===== config.mk =====
export PLATFORM = ihp-sg13g2
export DESIGN_NAME = mem_port_arbiter
export DESIGN_NICKNAME = d
export VERILOG_FILES = /design/src/rtl/cpu_mem_pkg.sv /design/src/rtl/mem_arb_pick.sv /design/src/rtl/mem_port_arbiter.sv
export SDC_FILE = /design/constraint.sdc
export NUM_CORES = 1
export LEC_CHECK = 0
export BUFFER_PORTS_ARGS = -buffer_cell sg13g2_buf_2
export CORE_ASPECT_RATIO = 0.6
export CORE_UTILIZATION = 50
export DETAILED_ROUTE_END_ITERATION = 7
export GPL_TIMING_DRIVEN = 0
export PLACE_DENSITY_LB_ADDON = 0.08
export RECOVER_POWER = 25
export SLEW_MARGIN = 5
export SYNTH_ARGS = -nofsm -noshare
export SYNTH_HDL_FRONTEND = slang
export SYNTH_SLANG_ARGS = --single-unit

===== constraint.sdc =====
create_clock -name clk -period 1.3 [get_ports clk]
set_input_delay 0.13 -clock clk [delete_from_list [all_inputs] [get_ports clk]]
set_output_delay 0.13 -clock clk [all_outputs]
set_load 0.005 [all_outputs]

===== src/rtl/cpu_mem_pkg.sv =====
// Shared types and defaults for the memory port arbiter.
// Optional build macro: MEM_ARB_RR_EN (round-robin tie-break instead of fixed data priority).
package cpu_mem_pkg;

    localparam int AW_DEFAULT       = 32;
    localparam int DW_DEFAULT       = 32;
    localparam int MAX_WAIT_DEFAULT = 15;

    // Arbiter FSM: one idle state plus one busy state per owner
    typedef enum logic [1:0] {
        ST_IDLE    = 2'd0,
        ST_BUSY_IF = 2'd1,
        ST_BUSY_D  = 2'd2
    } arb_state_e;

endpackage


===== src/rtl/mem_arb_pick.sv =====
// Combinational winner select between fetch and data requesters.
// MEM_ARB_RR_EN defined: tie goes to the requester not granted last, and the
// next value of the last-grant flag is produced here. Undefined: data always wins.
module mem_arb_pick (
    input  logic en_i,        // arbiter is free to grant this cycle
    input  logic if_req_i,
    input  logic d_req_i,
`ifdef MEM_ARB_RR_EN
    input  logic last_q_i,    // 1 = data owned the previous grant
    output logic last_d_o,
`endif
    output logic gnt_if_o,
    output logic gnt_d_o
);

    // Pick a winner only when a grant can actually be issued
    always_comb begin
        gnt_if_o = 1'b0;
        gnt_d_o  = 1'b0;
        if (en_i) begin
`ifdef MEM_ARB_RR_EN
            if (if_req_i && d_req_i) begin
                gnt_d_o  = !last_q_i;
                gnt_if_o = last_q_i;
            end else begin
                gnt_d_o  = d_req_i;
                gnt_if_o = if_req_i;
            end
`else
            gnt_d_o  = d_req_i;
            gnt_if_o = if_req_i && !d_req_i;
`endif
        end
    end

`ifdef MEM_ARB_RR_EN
    // Flag follows whoever actually won; unchanged when nothing is granted
    assign last_d_o = (gnt_d_o || gnt_if_o) ? gnt_d_o : last_q_i;
`endif

endmodule


===== src/rtl/mem_port_arbiter.sv =====
// Shares one single-port memory between a fetch (read-only) and a data
// (read/write) requester. One transaction at a time, with a wait-cycle
// timeout that reports arb_err and completes the owner with rdata=0.
// Optional build macro: MEM_ARB_RR_EN (round-robin tie-break).
module mem_port_arbiter
    import cpu_mem_pkg::*;
#(
    parameter int AW       = AW_DEFAULT,
    parameter int DW       = DW_DEFAULT,
    parameter int MAX_WAIT = MAX_WAIT_DEFAULT
) (
    input  logic          clk,
    input  logic          rst_n,
    // fetch port
    input  logic          if_req,
    input  logic [AW-1:0] if_addr,
    output logic          if_gnt,
    output logic          if_rvalid,
    output logic [DW-1:0] if_rdata,
    // data port
    input  logic          d_req,
    input  logic          d_we,
    input  logic [AW-1:0] d_addr,
    input  logic [DW-1:0] d_wdata,
    output logic          d_gnt,
    output logic          d_rvalid,
    output logic [DW-1:0] d_rdata,
    // shared memory
    output logic          mem_req,
    output logic          mem_we,
    output logic [AW-1:0] mem_addr,
    output logic [DW-1:0] mem_wdata,
    input  logic          mem_ready,
    input  logic [DW-1:0] mem_rdata,
    output logic          arb_err
);

    // Timeout fires on the edge that closes the MAX_WAIT-th busy cycle
    localparam logic [7:0] WAIT_LAST = 8'(MAX_WAIT - 1);

    arb_state_e    state_q, state_d;
    logic [7:0]    cnt_q, cnt_d;
    logic          mem_req_q, mem_req_d;
    logic          mem_we_q, mem_we_d;
    logic [AW-1:0] mem_addr_q, mem_addr_d;
    logic [DW-1:0] mem_wdata_q, mem_wdata_d;
    logic          if_gnt_q, if_gnt_d;
    logic          d_gnt_q, d_gnt_d;
    logic          if_rvalid_q, if_rvalid_d;
    logic          d_rvalid_q, d_rvalid_d;
    logic [DW-1:0] if_rdata_q, if_rdata_d;
    logic [DW-1:0] d_rdata_q, d_rdata_d;
    logic          arb_err_q, arb_err_d;

    logic          busy;
    logic          gap;
    logic          grant_ok;
    logic          pick_if, pick_d;
    logic          done_ok, done_to;

    assign busy     = (state_q != ST_IDLE);
    // The rvalid cycle is a forced idle cycle, so a new grant lands two
    // cycles after a completion at the earliest.
    assign gap      = if_rvalid_q || d_rvalid_q;
    assign grant_ok = (state_q == ST_IDLE) && !gap;
    assign done_ok  = busy && mem_ready;
    assign done_to  = busy && !mem_ready && (cnt_q == WAIT_LAST);

`ifdef MEM_ARB_RR_EN
    logic last_q, last_d;

    // Last-grant flag for the round-robin tie-break
    always_ff @(posedge clk or negedge rst_n) begin
        if (!rst_n) last_q <= 1'b0;
        else        last_q <= last_d;
    end
`endif

    mem_arb_pick u_pick (
        .en_i     (grant_ok),
        .if_req_i (if_req),
        .d_req_i  (d_req),
`ifdef MEM_ARB_RR_EN
        .last_q_i (last_q),
        .last_d_o (last_d),
`endif
        .gnt_if_o (pick_if),
        .gnt_d_o  (pick_d)
    );

    // State register
    always_ff @(posedge clk or negedge rst_n) begin
        if (!rst_n) state_q <= ST_IDLE;
        else        state_q <= state_d;
    end

    // Next-state: grant from idle, return to idle on completion or timeout
    always_comb begin
        state_d = state_q;
        case (state_q)
            ST_IDLE: begin
                if (pick_d)       state_d = ST_BUSY_D;
                else if (pick_if) state_d = ST_BUSY_IF;
            end
            ST_BUSY_IF,
            ST_BUSY_D: begin
                if (done_ok || done_to) state_d = ST_IDLE;
            end
            default: state_d = ST_IDLE;
        endcase
    end

    // Output next-values: latch request on grant, return data on completion
    always_comb begin
        cnt_d       = cnt_q;
        mem_req_d   = mem_req_q;
        mem_we_d    = mem_we_q;
        mem_addr_d  = mem_addr_q;
        mem_wdata_d = mem_wdata_q;
        if_rdata_d  = if_rdata_q;
        d_rdata_d   = d_rdata_q;
        if_gnt_d    = 1'b0;
        d_gnt_d     = 1'b0;
        if_rvalid_d = 1'b0;
        d_rvalid_d  = 1'b0;
        arb_err_d   = 1'b0;
        case (state_q)
            ST_IDLE: begin
                if (pick_d) begin
                    d_gnt_d     = 1'b1;
                    mem_req_d   = 1'b1;
                    mem_we_d    = d_we;
                    mem_addr_d  = d_addr;
                    mem_wdata_d = d_wdata;
                    cnt_d       = '0;
                end else if (pick_if) begin
                    if_gnt_d    = 1'b1;
                    mem_req_d   = 1'b1;
                    mem_we_d    = 1'b0;
                    mem_addr_d  = if_addr;
                    mem_wdata_d = '0;
                    cnt_d       = '0;
                end
            end
            ST_BUSY_IF,
            ST_BUSY_D: begin
                cnt_d = cnt_q + 8'd1;
                if (done_ok) begin
                    mem_req_d = 1'b0;
                    mem_we_d  = 1'b0;
                    if (state_q == ST_BUSY_IF) begin
                        if_rvalid_d = 1'b1;
                        if_rdata_d  = mem_rdata;
                    end else begin
                        d_rvalid_d = 1'b1;
                        // writes complete without touching the read data
                        if (!mem_we_q) d_rdata_d = mem_rdata;
                    end
                end else if (done_to) begin
                    mem_req_d = 1'b0;
                    mem_we_d  = 1'b0;
                    arb_err_d = 1'b1;
                    if (state_q == ST_BUSY_IF) begin
                        if_rvalid_d = 1'b1;
                        if_rdata_d  = '0;
                    end else begin
                        d_rvalid_d = 1'b1;
                        d_rdata_d  = '0;
                    end
                end
            end
            default: ;
        endcase
    end

    // Registered outputs and wait counter
    always_ff @(posedge clk or negedge rst_n) begin
        if (!rst_n) begin
            cnt_q       <= '0;
            mem_req_q   <= 1'b0;
            mem_we_q    <= 1'b0;
            mem_addr_q  <= '0;
            mem_wdata_q <= '0;
            if_gnt_q    <= 1'b0;
            d_gnt_q     <= 1'b0;
            if_rvalid_q <= 1'b0;
            d_rvalid_q  <= 1'b0;
            if_rdata_q  <= '0;
            d_rdata_q   <= '0;
            arb_err_q   <= 1'b0;
        end else begin
            cnt_q       <= cnt_d;
            mem_req_q   <= mem_req_d;
            mem_we_q    <= mem_we_d;
            mem_addr_q  <= mem_addr_d;
            mem_wdata_q <= mem_wdata_d;
            if_gnt_q    <= if_gnt_d;
            d_gnt_q     <= d_gnt_d;
            if_rvalid_q <= if_rvalid_d;
            d_rvalid_q  <= d_rvalid_d;
            if_rdata_q  <= if_rdata_d;
            d_rdata_q   <= d_rdata_d;
            arb_err_q   <= arb_err_d;
        end
    end

    assign mem_req   = mem_req_q;
    assign mem_we    = mem_we_q;
    assign mem_addr  = mem_addr_q;
    assign mem_wdata = mem_wdata_q;
    assign if_gnt    = if_gnt_q;
    assign d_gnt     = d_gnt_q;
    assign if_rvalid = if_rvalid_q;
    assign d_rvalid  = d_rvalid_q;
    assign if_rdata  = if_rdata_q;
    assign d_rdata   = d_rdata_q;
    assign arb_err   = arb_err_q;

endmodule


; After elaboration in Yosys (flattened, before gate mapping)
; Cells that the tools add are included.
; W data, S select, Z words.
[classes]
n_bitwise = 1
n_eq_ne = 7
muxes = 46
add_sub_neg = 1
reduce_logical = 22
[ops]
columns = op, count
row1 = $mux W32, 13
row2 = $mux W1, 24
row3 = $mux W8, 2
row4 = $pmux W8 S2, 1
row5 = $add A8 B1 Y8 const B, 1
row6 = $eq A8 B4 Y1 const B, 1
row7 = $reduce_bool A2 Y1, 4
row8 = $mux W2, 3
row9 = $ne A3 B3 Y1 const B, 2
row10 = $reduce_and A2 Y1, 3
row11 = $reduce_and A3 Y1, 2
row12 = $logic_and A1 B1 Y1, 5
row13 = $ne A2 B2 Y1 const B, 2
row14 = $pmux W1 S2, 2
row15 = $pmux W2 S2, 1
row16 = $reduce_and A4 Y1, 1
row17 = $logic_not A1 Y1, 3
row18 = $eq A2 B1 Y1 const B, 1
row19 = $eq A2 B2 Y1 const B, 1
row20 = $logic_not A2 Y1, 1
row21 = $logic_or A1 B1 Y1, 2
row22 = $reduce_or A2 Y1, 1
row23 = $not A1 Y1, 1
[totals]
inputBits = 134
out_inout_bits = 135
ff_bits = 145

; Logic depth before layout (Yosys ltp)
; Gate-level depths: netlist (run 1).
[depth]
word_depth = 7
depth_mapped = 7
depth_no_buf = 5

; Modules after synthesis
; A second synthesis (run 1) with hierarchy kept.
[hier_totals]
cells_unflattened = 658
area_unflattened_um2 = 11986.5
[modules_own_cells]
columns = mod, n_inst, seq_area_each_um2, area_each_um2, cells_each
row1 = mem_port_arbiter, 1, 7103.4, 11955.6, 655
row2 = mem_arb_pick, 1, 0.0, 30.8, 3

; Worst setup path after synthesis (run 1)
; Ideal clock, no wire load.
[synth_path]
path_kind = reg-to-reg
from = register state_q[1]
to = register mem_addr_q[18], in the netlist mem_addr[18]
t_arrival_ps = 1006
t_required_ps = 1178
path_stages_with_launch = 8
slack_ps = 172
setup_ps = 122
path_cell_list = dfrbpq_1 -> nor4_2 -> nand2_2 -> inv_4 -> buf_16 -> buf_16 -> mux2_1 -> mux2_1
[synth_via]
elab_chain_cells = 5
word_cells_on_any_way = 7
[synth_rtl]
columns = element, line
row1 = "start, declared", mem_port_arbiter.sv:41  ; arb_state_e state_q, state_d;
row2 = "start signal, assigned", mem_port_arbiter.sv:94  ; else state_q <= state_d;
row3 = $logic_not A2 Y1 *, "mem_port_arbiter.sv:65, mem_port_arbiter.sv:127"
row4 = $logic_and A1 B1 Y1, mem_port_arbiter.sv:65  ; assign grant_ok = (state_q == ST_IDLE) && !gap;
row5 = $mux W1, mem_arb_pick.sv:20  ; if (en_i) begin
row6 = $reduce_bool A2 Y1 (no line), n/a
row7 = $reduce_and A2 Y1 (no line), n/a
row8 = "end signal, assigned", mem_port_arbiter.sv:195  ; mem_addr_q <= mem_addr_d;
row9 = "end, declared", mem_port_arbiter.sv:45  ; logic [AW-1:0] mem_addr_q, mem_addr_d;
; Mark *: on every way between the ends. The rest lies on a longest branch, timed or not.
; A chain may end at the register's enable or synchronous reset.

; Final worst setup path (run 1)
[layout_path]
from = register state_q[1]
to = register mem_addr_q[8], in the netlist mem_addr[8]
; Same word-level chain as after synthesis.

==> reports/metrics.csv, run 1 <==
stage,metric,value,unit
power,peak supply drop,30400,uV
status,status,"complete, but fails checks",
timing,final hold slack,0.0138,ns
global_route,number of global-route vias before repair,5952,
setup_path,CP endpoint kind,flip-flop,
setup_path,"Buf+Inv Stages, Crit Path",5,
setup_path,critical path type,reg -> reg,
logic_synthesis,number of synthesized register bits,145,
final_layout,antenna diode count,0,
timing,clk_skew,0.00641,ns
setup_path,R2R setup slack,0.008,ns
hold_path,Min-Delay Startpoint,if_req,
placed_design,Post-DP HPWL,22800,um
timing,Worst Max-Slew Pin Slew,0.306,ns
final_layout,most frequent cells in the layout,"buf_2 (273), dfrbpq_1 (141), inv_1 (85), buf_1 (68), dlygate4sd3_1 (65)",
setup_path,crit-path max cell delay,0.20,ns
hold_path,WHS Path Cells,4,
setup_path,Reg2Reg Launch Point,state_q[1],
routing,initial detailed-routing violation count,318,
setup_path,cell seen most often among critical-path stages,buf_16,
routing,number of routed nets with antenna violations,0,
placed_design,# port buffers,268,
floorplanning,Ports,269,
logic_synthesis,Netlist cell types,30,
floorplanning,row count,30,
power,Total Power,20.2,mW
routing,Post-route DRC,0,
logic_synthesis,post-synthesis sequential area ratio,0.629,
clocking,root buffer cell,buf_8,
logic_synthesis,mean post-synth cell area,21.3,sq um
setup_path,Crit-path slowest cell,dfrbpq_2,
setup_path,Worst Path Max Fanout,5,
floorplanning,core area,21900,sq um
final_layout,layout overhead on the synthesized area,51.7,%
flow_run,maxcap violations,0,
floorplanning,chip height,151,um
clocking,TritonCTS clock tree,built,
timing,minimum clock period,1.29,ns
global_route,largest net degree at the start of global routing,17,
floorplanning,Die Area,34700,sq um
timing,final hold vios,0,
setup_path,Worst path top cell family by delay,buffers and inverters,
timing,Fmax,0.774,GHz
logic_synthesis,Mapped Nets,663,
final_layout,"most common cell after layout, fill and taps aside",buf_2,
global_route,GR Util All Layers,0.115,
timing,RSZ-0062 raised after global routing,yes,
final_layout,nets,1122,
global_route,global-route wire length before repair,45600,um
setup_path,"Req. time, crit path",1.54,ns
routing,drt pass-1 iters,4,
power,Pleak,476,nW
setup_path,r2r worst-path depth,9,
logic_synthesis,Mapped Cells,529,
hold_path,worst hold path type,in -> reg,
logic_synthesis,YS warnings,1,
routing,per-cell routed wire length,30.9,um
timing,Final Max Slew Viols,0,
placed_design,dpl cells,848,
setup_path,crit path cell chain,nor4_2 > nand2_2 > buf_2 > inv_4 > buf_16 > buf_16 > buf_4 > mux2_2 > mux2_1,
timing,max-fanout violation count,1,
global_route,GRT overflow,0,
hold_path,hold endpoint,if_gnt,
timing,fin crit share,0.994,
routing,vias per std cell,5.56,
placed_design,GP Congestion,0.565,
final_layout,fin cells,1001,
power,Pwr Density,1180,nW/um^2
setup_path,critical path startpoint category,flip-flop,
setup_path,Critical Path AT,1.54,ns
clocking,H-tree depth,5,
final_layout,area occupied by multi-input gates,3350,sq um
logic_synthesis,Main synth FF type,dfrbpq_1,
final_layout,share of cells above drive strength 1,0.376,
clocking,CTS Sinks,145,
floorplanning,Tap Cells,0,
final_layout,Layout fillers,844,
global_route,initial antenna violation count,0,
routing,final WL,31000,um
timing,Setup Viol. Count Final,0,
clocking,Worst-path clk slew,0.03,ns
routing,via count,5570,
setup_path,R2R Path End,mem_addr[8],
floorplanning,Initial Util,0.515,
status,failing checks,fanout limit,
final_layout,sequential standard cell area,7110,sq um
logic_synthesis,"Cell Area, Synth",11300,sq um
clocking,Skew-Pair Late Insertion Delay,0.36,ns
clocking,CTS Buf Count,49,
floorplanning,Die Wd,229,um
clocking,clk buf depth,3,
timing,Slew Limit Headroom,0.878,
-- stage by stage --
step	area, sq um	util	TNS [ns]	worst slack (ns)
6_report	17100	0.781	0	0.00795
5_1_grt	17100	0.781	-0.443	-0.0517
4_1_cts	16900	0.772	-0.0568	-0.0568
3_5_place_dp	14100	0.642	-16.83	-0.574
3_3_place_gp	13700	0.625	-109.19	-0.803
2_1_floorplan	11300	-	0	0.172
-- sequential cells by signal (all words and copies together), names as in the netlist --
| register | cells |
|---|---|
| if_rvalid | 1 |
| d_gnt | 1 |
| mem_we | 1 |
| state_q | 2 |
| cnt_q | 8 |
| mem_wdata | 32 |
| d_rdata | 32 |
| d_rvalid | 1 |
| mem_req | 1 |
| arb_err | 1 |
| mem_addr | 32 |
| if_rdata | 32 |
| if_gnt | 1 |
-- worst max path at each step --
stage	to	start	slack (ns)	cells past startpoint
2_1_floorplan	mem_addr[18]	state_q[1]	0.17	7
3_3_place_gp	d_rdata[14]	rst_n	-0.80	1
3_5_place_dp	mem_addr[24]	state_q[0]	-0.57	9
4_1_cts	state_q[1]	state_q[1]	-0.06	15
5_1_grt	mem_addr[23]	state_q[1]	-0.05	10
6_report	mem_addr[8]	state_q[1]	0.008	9
-- cells by family after synthesis --
kind of cell,Yosys count,share of synthesized area
compound gates,113,0.107
xor+xnor,5,0.00643
buf+inv,101,0.0752
flops,145,0.629
mux,64,0.104
simple gates,101,0.0775
-- power by group --
part           switching [mW]  total (mW)  internal [mW]
Combinational            2.36        5.43           3.08
Sequential              0.702        9.48           8.78
Clock                    1.63        5.31           3.68
-- cell type report --
class / instances / area share
Clock buffer: 49 / 0.0878
Multi-Input combinational cell: 283 / 0.195
Sequential cell: 145 / 0.415
Clock inverter: 15 / 0.00477
Buffer: 30 / 0.0275
Inverter: 71 / 0.0229
Timing Repair Buffer: 408 / 0.246
-- worst reg2reg max path, stage by stage, from the launching register on --
cell,delay [ns]
dfrbpq_2,0.20
nor4_2,0.19
nand2_2,0.09
buf_2,0.09
inv_4,0.05
buf_16,0.08
buf_16,0.06
buf_4,0.10
mux2_2,0.19
mux2_1,0.12
-- timing repair --
action / in CTS / in global routing
setup endpoints to repair: 96 / 97
hold endpoints to repair: 94 / 0
setup buffers: 14 / 13
hold buffers: 65 / 0
gates resized for setup: 21 / 31
pin swaps: 2 / 6
cloned: 0 / 0
-- metal layers --
layer	up-vias	wire length, um	track usage
Metal1	2813	-	-
Metal2	2654	17300	0.294
Metal3	101	13000	0.176
Metal4	2	647	0
Metal5	-	3	0
-- synthesized netlist by cell type (8+ instances only) --
library cell | n | area share
dfrbpq_1 | 145 | 0.63
inv_1 | 70 | 0.034
buf_2 | 8 | 0.0064
mux2_1 | 55 | 0.088
a21o_1 | 34 | 0.038
a22oi_1 | 32 | 0.031
nand2_1 | 39 | 0.025
mux2_2 | 9 | 0.016
nor2_1 | 8 | 0.0051
and2_1 | 35 | 0.028
o21ai_1 | 42 | 0.034
No activity file was read; power rests on OpenSTA's default activity.
==> run 2, diff against run 1 <==
--- a/config.mk
+++ b/config.mk
@@ -8,2 +8,3 @@
 export BUFFER_PORTS_ARGS = -buffer_cell sg13g2_buf_2
+export CAP_MARGIN = 20
 export CORE_ASPECT_RATIO = 0.6
==> constraint.sdc (replaced) <==
create_clock -name clk -period 1.3 [get_ports clk]
set_input_delay 0.195 -clock clk [delete_from_list [all_inputs] [get_ports clk]]
set_output_delay 0.195 -clock clk [all_outputs]
set_load 0.005 [all_outputs]
==> reports/metrics.csv, run 2 (synthesized netlist as in run 1, its figures left out) <==
stage,metric,value,unit
status,status,"complete, but fails checks",
status,failing checks,fanout limit,
hold_path,Min-Delay Startpoint,mem_rdata[16],
floorplanning,Ports,269,
final_layout,fin util,0.753,
routing,final WL,29400,um
timing,Setup Viol. Count Final,0,
final_layout,most frequent cells in the layout,"buf_2 (270), dfrbpq_1 (141), inv_1 (85), buf_1 (70), mux2_1 (55)",
final_layout,"most common cell after layout, fill and taps aside",buf_2,
placed_design,# port buffers,268,
timing,Slew Limit Headroom,0.885,
setup_path,R2R setup slack,0.003,ns
setup_path,critical path type,reg -> reg,
hold_path,worst hold path type,in -> reg,
floorplanning,Die Wd,229,um
clocking,Skew-Pair Late Insertion Delay,0.36,ns
clocking,CTS Buf Count,49,
hold_path,WHS Path Cells,3,
global_route,global-route wire length before repair,43100,um
setup_path,R2R Path End,mem_addr[8],
final_layout,layout overhead on the synthesized area,46.2,%
routing,drt pass-1 iters,4,
timing,RSZ-0062 raised after global routing,yes,
setup_path,crit path cell chain,nor4_2 > nand2_2 > buf_2 > inv_4 > buf_16 > buf_16 > buf_4 > mux2_2 > mux2_1,
floorplanning,chip height,151,um
timing,Final Max Slew Viols,0,
timing,final hold vios,0,
placed_design,dpl cells,848,
routing,per-cell routed wire length,30.5,um
global_route,initial antenna violation count,0,
clocking,CTS Sinks,145,
routing,vias per std cell,5.45,
timing,clk_skew,0.00588,ns
timing,Fin Setup TNS,0,ns
floorplanning,core area,21900,sq um
final_layout,antenna diode count,0,
timing,Worst Max-Slew Pin Slew,0.288,ns
setup_path,Worst Path Max Fanout,5,
floorplanning,Die Area,34700,sq um
global_route,number of global-route vias before repair,5727,
routing,initial detailed-routing violation count,233,
timing,max-fanout violation count,1,
floorplanning,Initial Util,0.515,
power,peak supply drop,30900,uV
timing,Fmax,0.771,GHz
setup_path,Crit-path slowest cell,dfrbpq_2,
routing,number of routed nets with antenna violations,0,
timing,minimum clock period,1.30,ns
floorplanning,row count,30,
global_route,GR Util All Layers,0.108,
timing,fin crit share,0.997,
setup_path,"Req. time, crit path",1.54,ns
clocking,clk buf depth,3,
setup_path,r2r worst-path depth,9,
flow_run,maxcap violations,0,
final_layout,nets,1084,
power,Pleak,496,nW
clocking,root buffer cell,buf_8,
setup_path,CP endpoint kind,flip-flop,
global_route,largest net degree at the start of global routing,17,
clocking,Worst-path clk slew,0.03,ns
placed_design,GP Congestion,0.565,
final_layout,share of cells above drive strength 1,0.388,
power,Pwr Density,1220,nW/um^2
setup_path,"Buf+Inv Stages, Crit Path",5,
clocking,H-tree depth,5,
setup_path,Reg2Reg Launch Point,state_q[1],
routing,via count,5250,
clocking,TritonCTS clock tree,built,
global_route,GRT overflow,0,
floorplanning,Tap Cells,0,
routing,Post-route DRC,0,
setup_path,Worst path top cell family by delay,buffers and inverters,
placed_design,Post-DP HPWL,22800,um
final_layout,fin cells,963,
setup_path,cell seen most often among critical-path stages,buf_16,
setup_path,Critical Path AT,1.54,ns
setup_path,crit-path max cell delay,0.20,ns
setup_path,critical path startpoint category,flip-flop,
hold_path,hold endpoint,d_rdata[16],
run 2: cell types whose count changed in the layout (fill, tap and decap cells not counted):
cell,before,now
dlygate4sd3_1,65,27
buf_2,273,270
buf_1,68,70
buf_4,20,21
run 2: worst max path at each step:
stage / start / end / slack, ns / cells past startpoint
2_1_floorplan: state_q[1] / mem_addr[18] / 0.17 / 7
3_3_place_gp: rst_n / d_rdata[14] / -0.87 / 1
3_5_place_dp: state_q[0] / mem_addr[24] / -0.57 / 9
4_1_cts: state_q[1] / state_q[1] / -0.06 / 15
5_1_grt: state_q[1] / mem_addr[23] / -0.05 / 10
6_report: state_q[1] / mem_addr[8] / 0.003 / 9
run 2: timing repair:
item	CTS	global route
hold endpoints to repair	23	4
setup buffers	14	13
endpoints found under the setup margin	96	97
gates resized for setup	21	30
pin swaps	2	5
hold buffers	23	4
run 2: where the power goes:
part	total (mW)	switching, mW	internal, mW
Clock	5.30	1.62	3.68
Combinational	5.32	2.30	3.02
Sequential	9.47	0.688	8.78
run 2: layer usage:
layer,track usage,part of all wire,routed length (um),up-vias
Metal2,0.272,0.56,16500,2452
Metal5,0,0,0,-
Metal1,-,-,-,2737
Metal3,0.171,0.43,12600,61
Metal4,0,0.0094,276,0
run 2: through the flow:
step	setup WS (ns)	hold slack [ns]	total power [mW]	area, sq um
2_1_floorplan	0.172	0.275	11.8	11300
3_3_place_gp	-0.868	0.281	14.1	13700
3_5_place_dp	-0.574	0.289	14.4	14100
4_1_cts	-0.0568	0.000167	19.9	16200
5_1_grt	-0.0537	0.000365	20.9	16500
6_report	0.00329	0.0222	20.1	16500
run 2: layout make-up:
| class | count | area (sq um) |
|---|---|---|
| Clock inverter | 15 | 81.6 |
| Sequential cell | 145 | 7110 |
| Inverter | 71 | 392 |
| Buffer | 30 | 477 |
| Timing Repair Buffer | 370 | 3600 |
| Clock buffer | 49 | 1500 |
| Fill cell | 906 | 5430 |
| Multi-Input combinational cell | 283 | 3350 |
run 2: worst min-delay path: stages:
cell and delay, ns:
buf_2 0.06, nand2_1 0.04, o21ai_1 0.05
==> run 3, diff against run 2 <==
CORE_MARGIN = 20   (was default)
RECOVER_POWER = 100   (was 25)
SETUP_SLACK_MARGIN = 0.15   (was default)
==> reports/metrics.csv, run 3 (synthesized netlist as in run 1, its figures left out) <==
stage,metric,value,unit
status,status,"complete, but fails checks",
status,failing checks,fanout limit,
floorplanning,row count,30,
power,Pleak,470,nW
routing,per-cell routed wire length,30.8,um
routing,initial detailed-routing violation count,300,
setup_path,"Req. time, crit path",1.55,ns
clocking,Skew-Pair Late Insertion Delay,0.37,ns
global_route,global-route wire length before repair,44200,um
setup_path,critical path type,reg -> reg,
routing,drt pass-1 iters,4,
global_route,GR Util All Layers,0.107,
hold_path,worst hold path type,in -> reg,
floorplanning,chip height,156,um
timing,minimum clock period,1.23,ns
timing,final hold vios,0,
placed_design,dpl cells,847,
timing,Final Max Slew Viols,0,
floorplanning,Die Area,36600,sq um
timing,clk_skew,0.00554,ns
setup_path,Critical Path AT,1.47,ns
floorplanning,Initial Util,0.515,
final_layout,nets,1110,
placed_design,Place WS,-0.623,ns
power,peak supply drop,22400,uV
timing,RSZ-0062 raised after global routing,yes,
routing,via count,5465,
timing,Setup Viol. Count Final,0,
clocking,H-tree depth,5,
timing,fin crit share,0.946,
routing,number of routed nets with antenna violations,0,
timing,max-fanout violation count,1,
global_route,largest net degree at the start of global routing,17,
setup_path,CP endpoint kind,flip-flop,
flow_run,maxcap violations,0,
placed_design,Post-DP HPWL,22800,um
floorplanning,Die Wd,234,um
timing,Slew Limit Headroom,0.888,
final_layout,layout overhead on the synthesized area,53.8,%
global_route,number of global-route vias before repair,5876,
timing,worst setup margin,0.0703,ns
final_layout,Finished Cell Area,17400,sq um
placed_design,# port buffers,268,
global_route,GRT overflow,0,
routing,vias per std cell,5.53,
clocking,Worst-path clk slew,0.03,ns
clocking,CTS Sinks,145,
timing,final hold slack,0.0183,ns
floorplanning,core area,21900,sq um
global_route,initial antenna violation count,0,
placed_design,DP Area,14100,sq um
timing,Fmax,0.813,GHz
final_layout,antenna diode count,0,
clocking,TritonCTS clock tree,built,
floorplanning,Ports,269,
clocking,root buffer cell,buf_8,
final_layout,share of cells above drive strength 1,0.277,
routing,final WL,30500,um
clocking,clk buf depth,3,
routing,Post-route DRC,0,
placed_design,GP Congestion,0.595,
floorplanning,Tap Cells,0,
timing,Worst Max-Slew Pin Slew,0.280,ns
setup_path,Worst Path Max Fanout,8,
clocking,CTS Buf Count,49,
setup_path,critical path startpoint category,flip-flop,
power,Pwr Density,1200,nW/um^2
final_layout,most frequent cells in the layout,"buf_1 (198), buf_2 (149), dfrbpq_1 (138), inv_1 (84), buf_8 (56)",
timing,Fin Setup TNS,0,ns
final_layout,fin cells,989,
final_layout,"most common cell after layout, fill and taps aside",buf_1,
run 3: path summary, 6_finish.rpt:
kind | start | endpoint | slack [ns] | cells past startpoint
max | state_q[1] | mem_addr[22] | 0.07 | 9
min | mem_rdata[6] | d_rdata[6] | 0.02 | 3
max reg2reg | state_q[1] | mem_addr[22] | 0.07 | 9
min reg2reg | d_rdata[7] | d_rdata[7] | 0.29 | 2
max in group asynchronous | rst_n | mem_wdata[6] | 0.23 | 6
min in group asynchronous | rst_n | if_rdata[13] | 0.34 | 3
run 3: final cells by class:
| cell class | instances | area (sq um) |
|---|---|---|
| fillers | 856 | 4570 |
| plain buffers | 30 | 784 |
| clock buffers | 49 | 1500 |
| multi-input cells | 283 | 3360 |
| inverters | 71 | 394 |
| clock inverters | 15 | 81.6 |
| repair buffers | 396 | 4130 |
| flip-flops and latches | 145 | 7120 |
run 3: timing repair:
| item | in CTS | in global routing |
|---|---|---|
| setup buffers | 26 | 21 |
| pin swaps | 33 | 22 |
| resized for setup | 79 | 48 |
| hold buffers | 29 | 2 |
| setup endpoints to repair | 123 | 125 |
| endpoints found under the hold margin | 29 | 2 |
run 3: routing by layer:
layer	routed length [um]	global-route usage
Metal2	16600	0.275
Metal3	12900	0.164
Metal4	893	0.00160
Metal5	14	0
run 3: critical path, stage by stage (launching register included):
cell and delay [ns]:
dfrbpq_2 0.19, nor4_2 0.19, nand2_2 0.11, inv_4 0.06, buf_16 0.08, buf_16 0.07, buf_16 0.06, buf_16 0.07
mux2_1 0.16, mux2_1 0.12
run 3: where the power goes:
part           internal (mW)  total (mW)  switching, mW
Sequential              8.78        9.42          0.639
Clock                   3.68        5.31           1.63
Combinational           3.61        6.12           2.50
run 3: per-stage QoR:
step | power [mW] | util
floorplan | 11.8 | -
global placement | 14.1 | 0.625
detailed placement | 14.4 | 0.642
CTS | 20.4 | 0.771
global route | 21.7 | 0.792
finish | 20.8 | 0.792
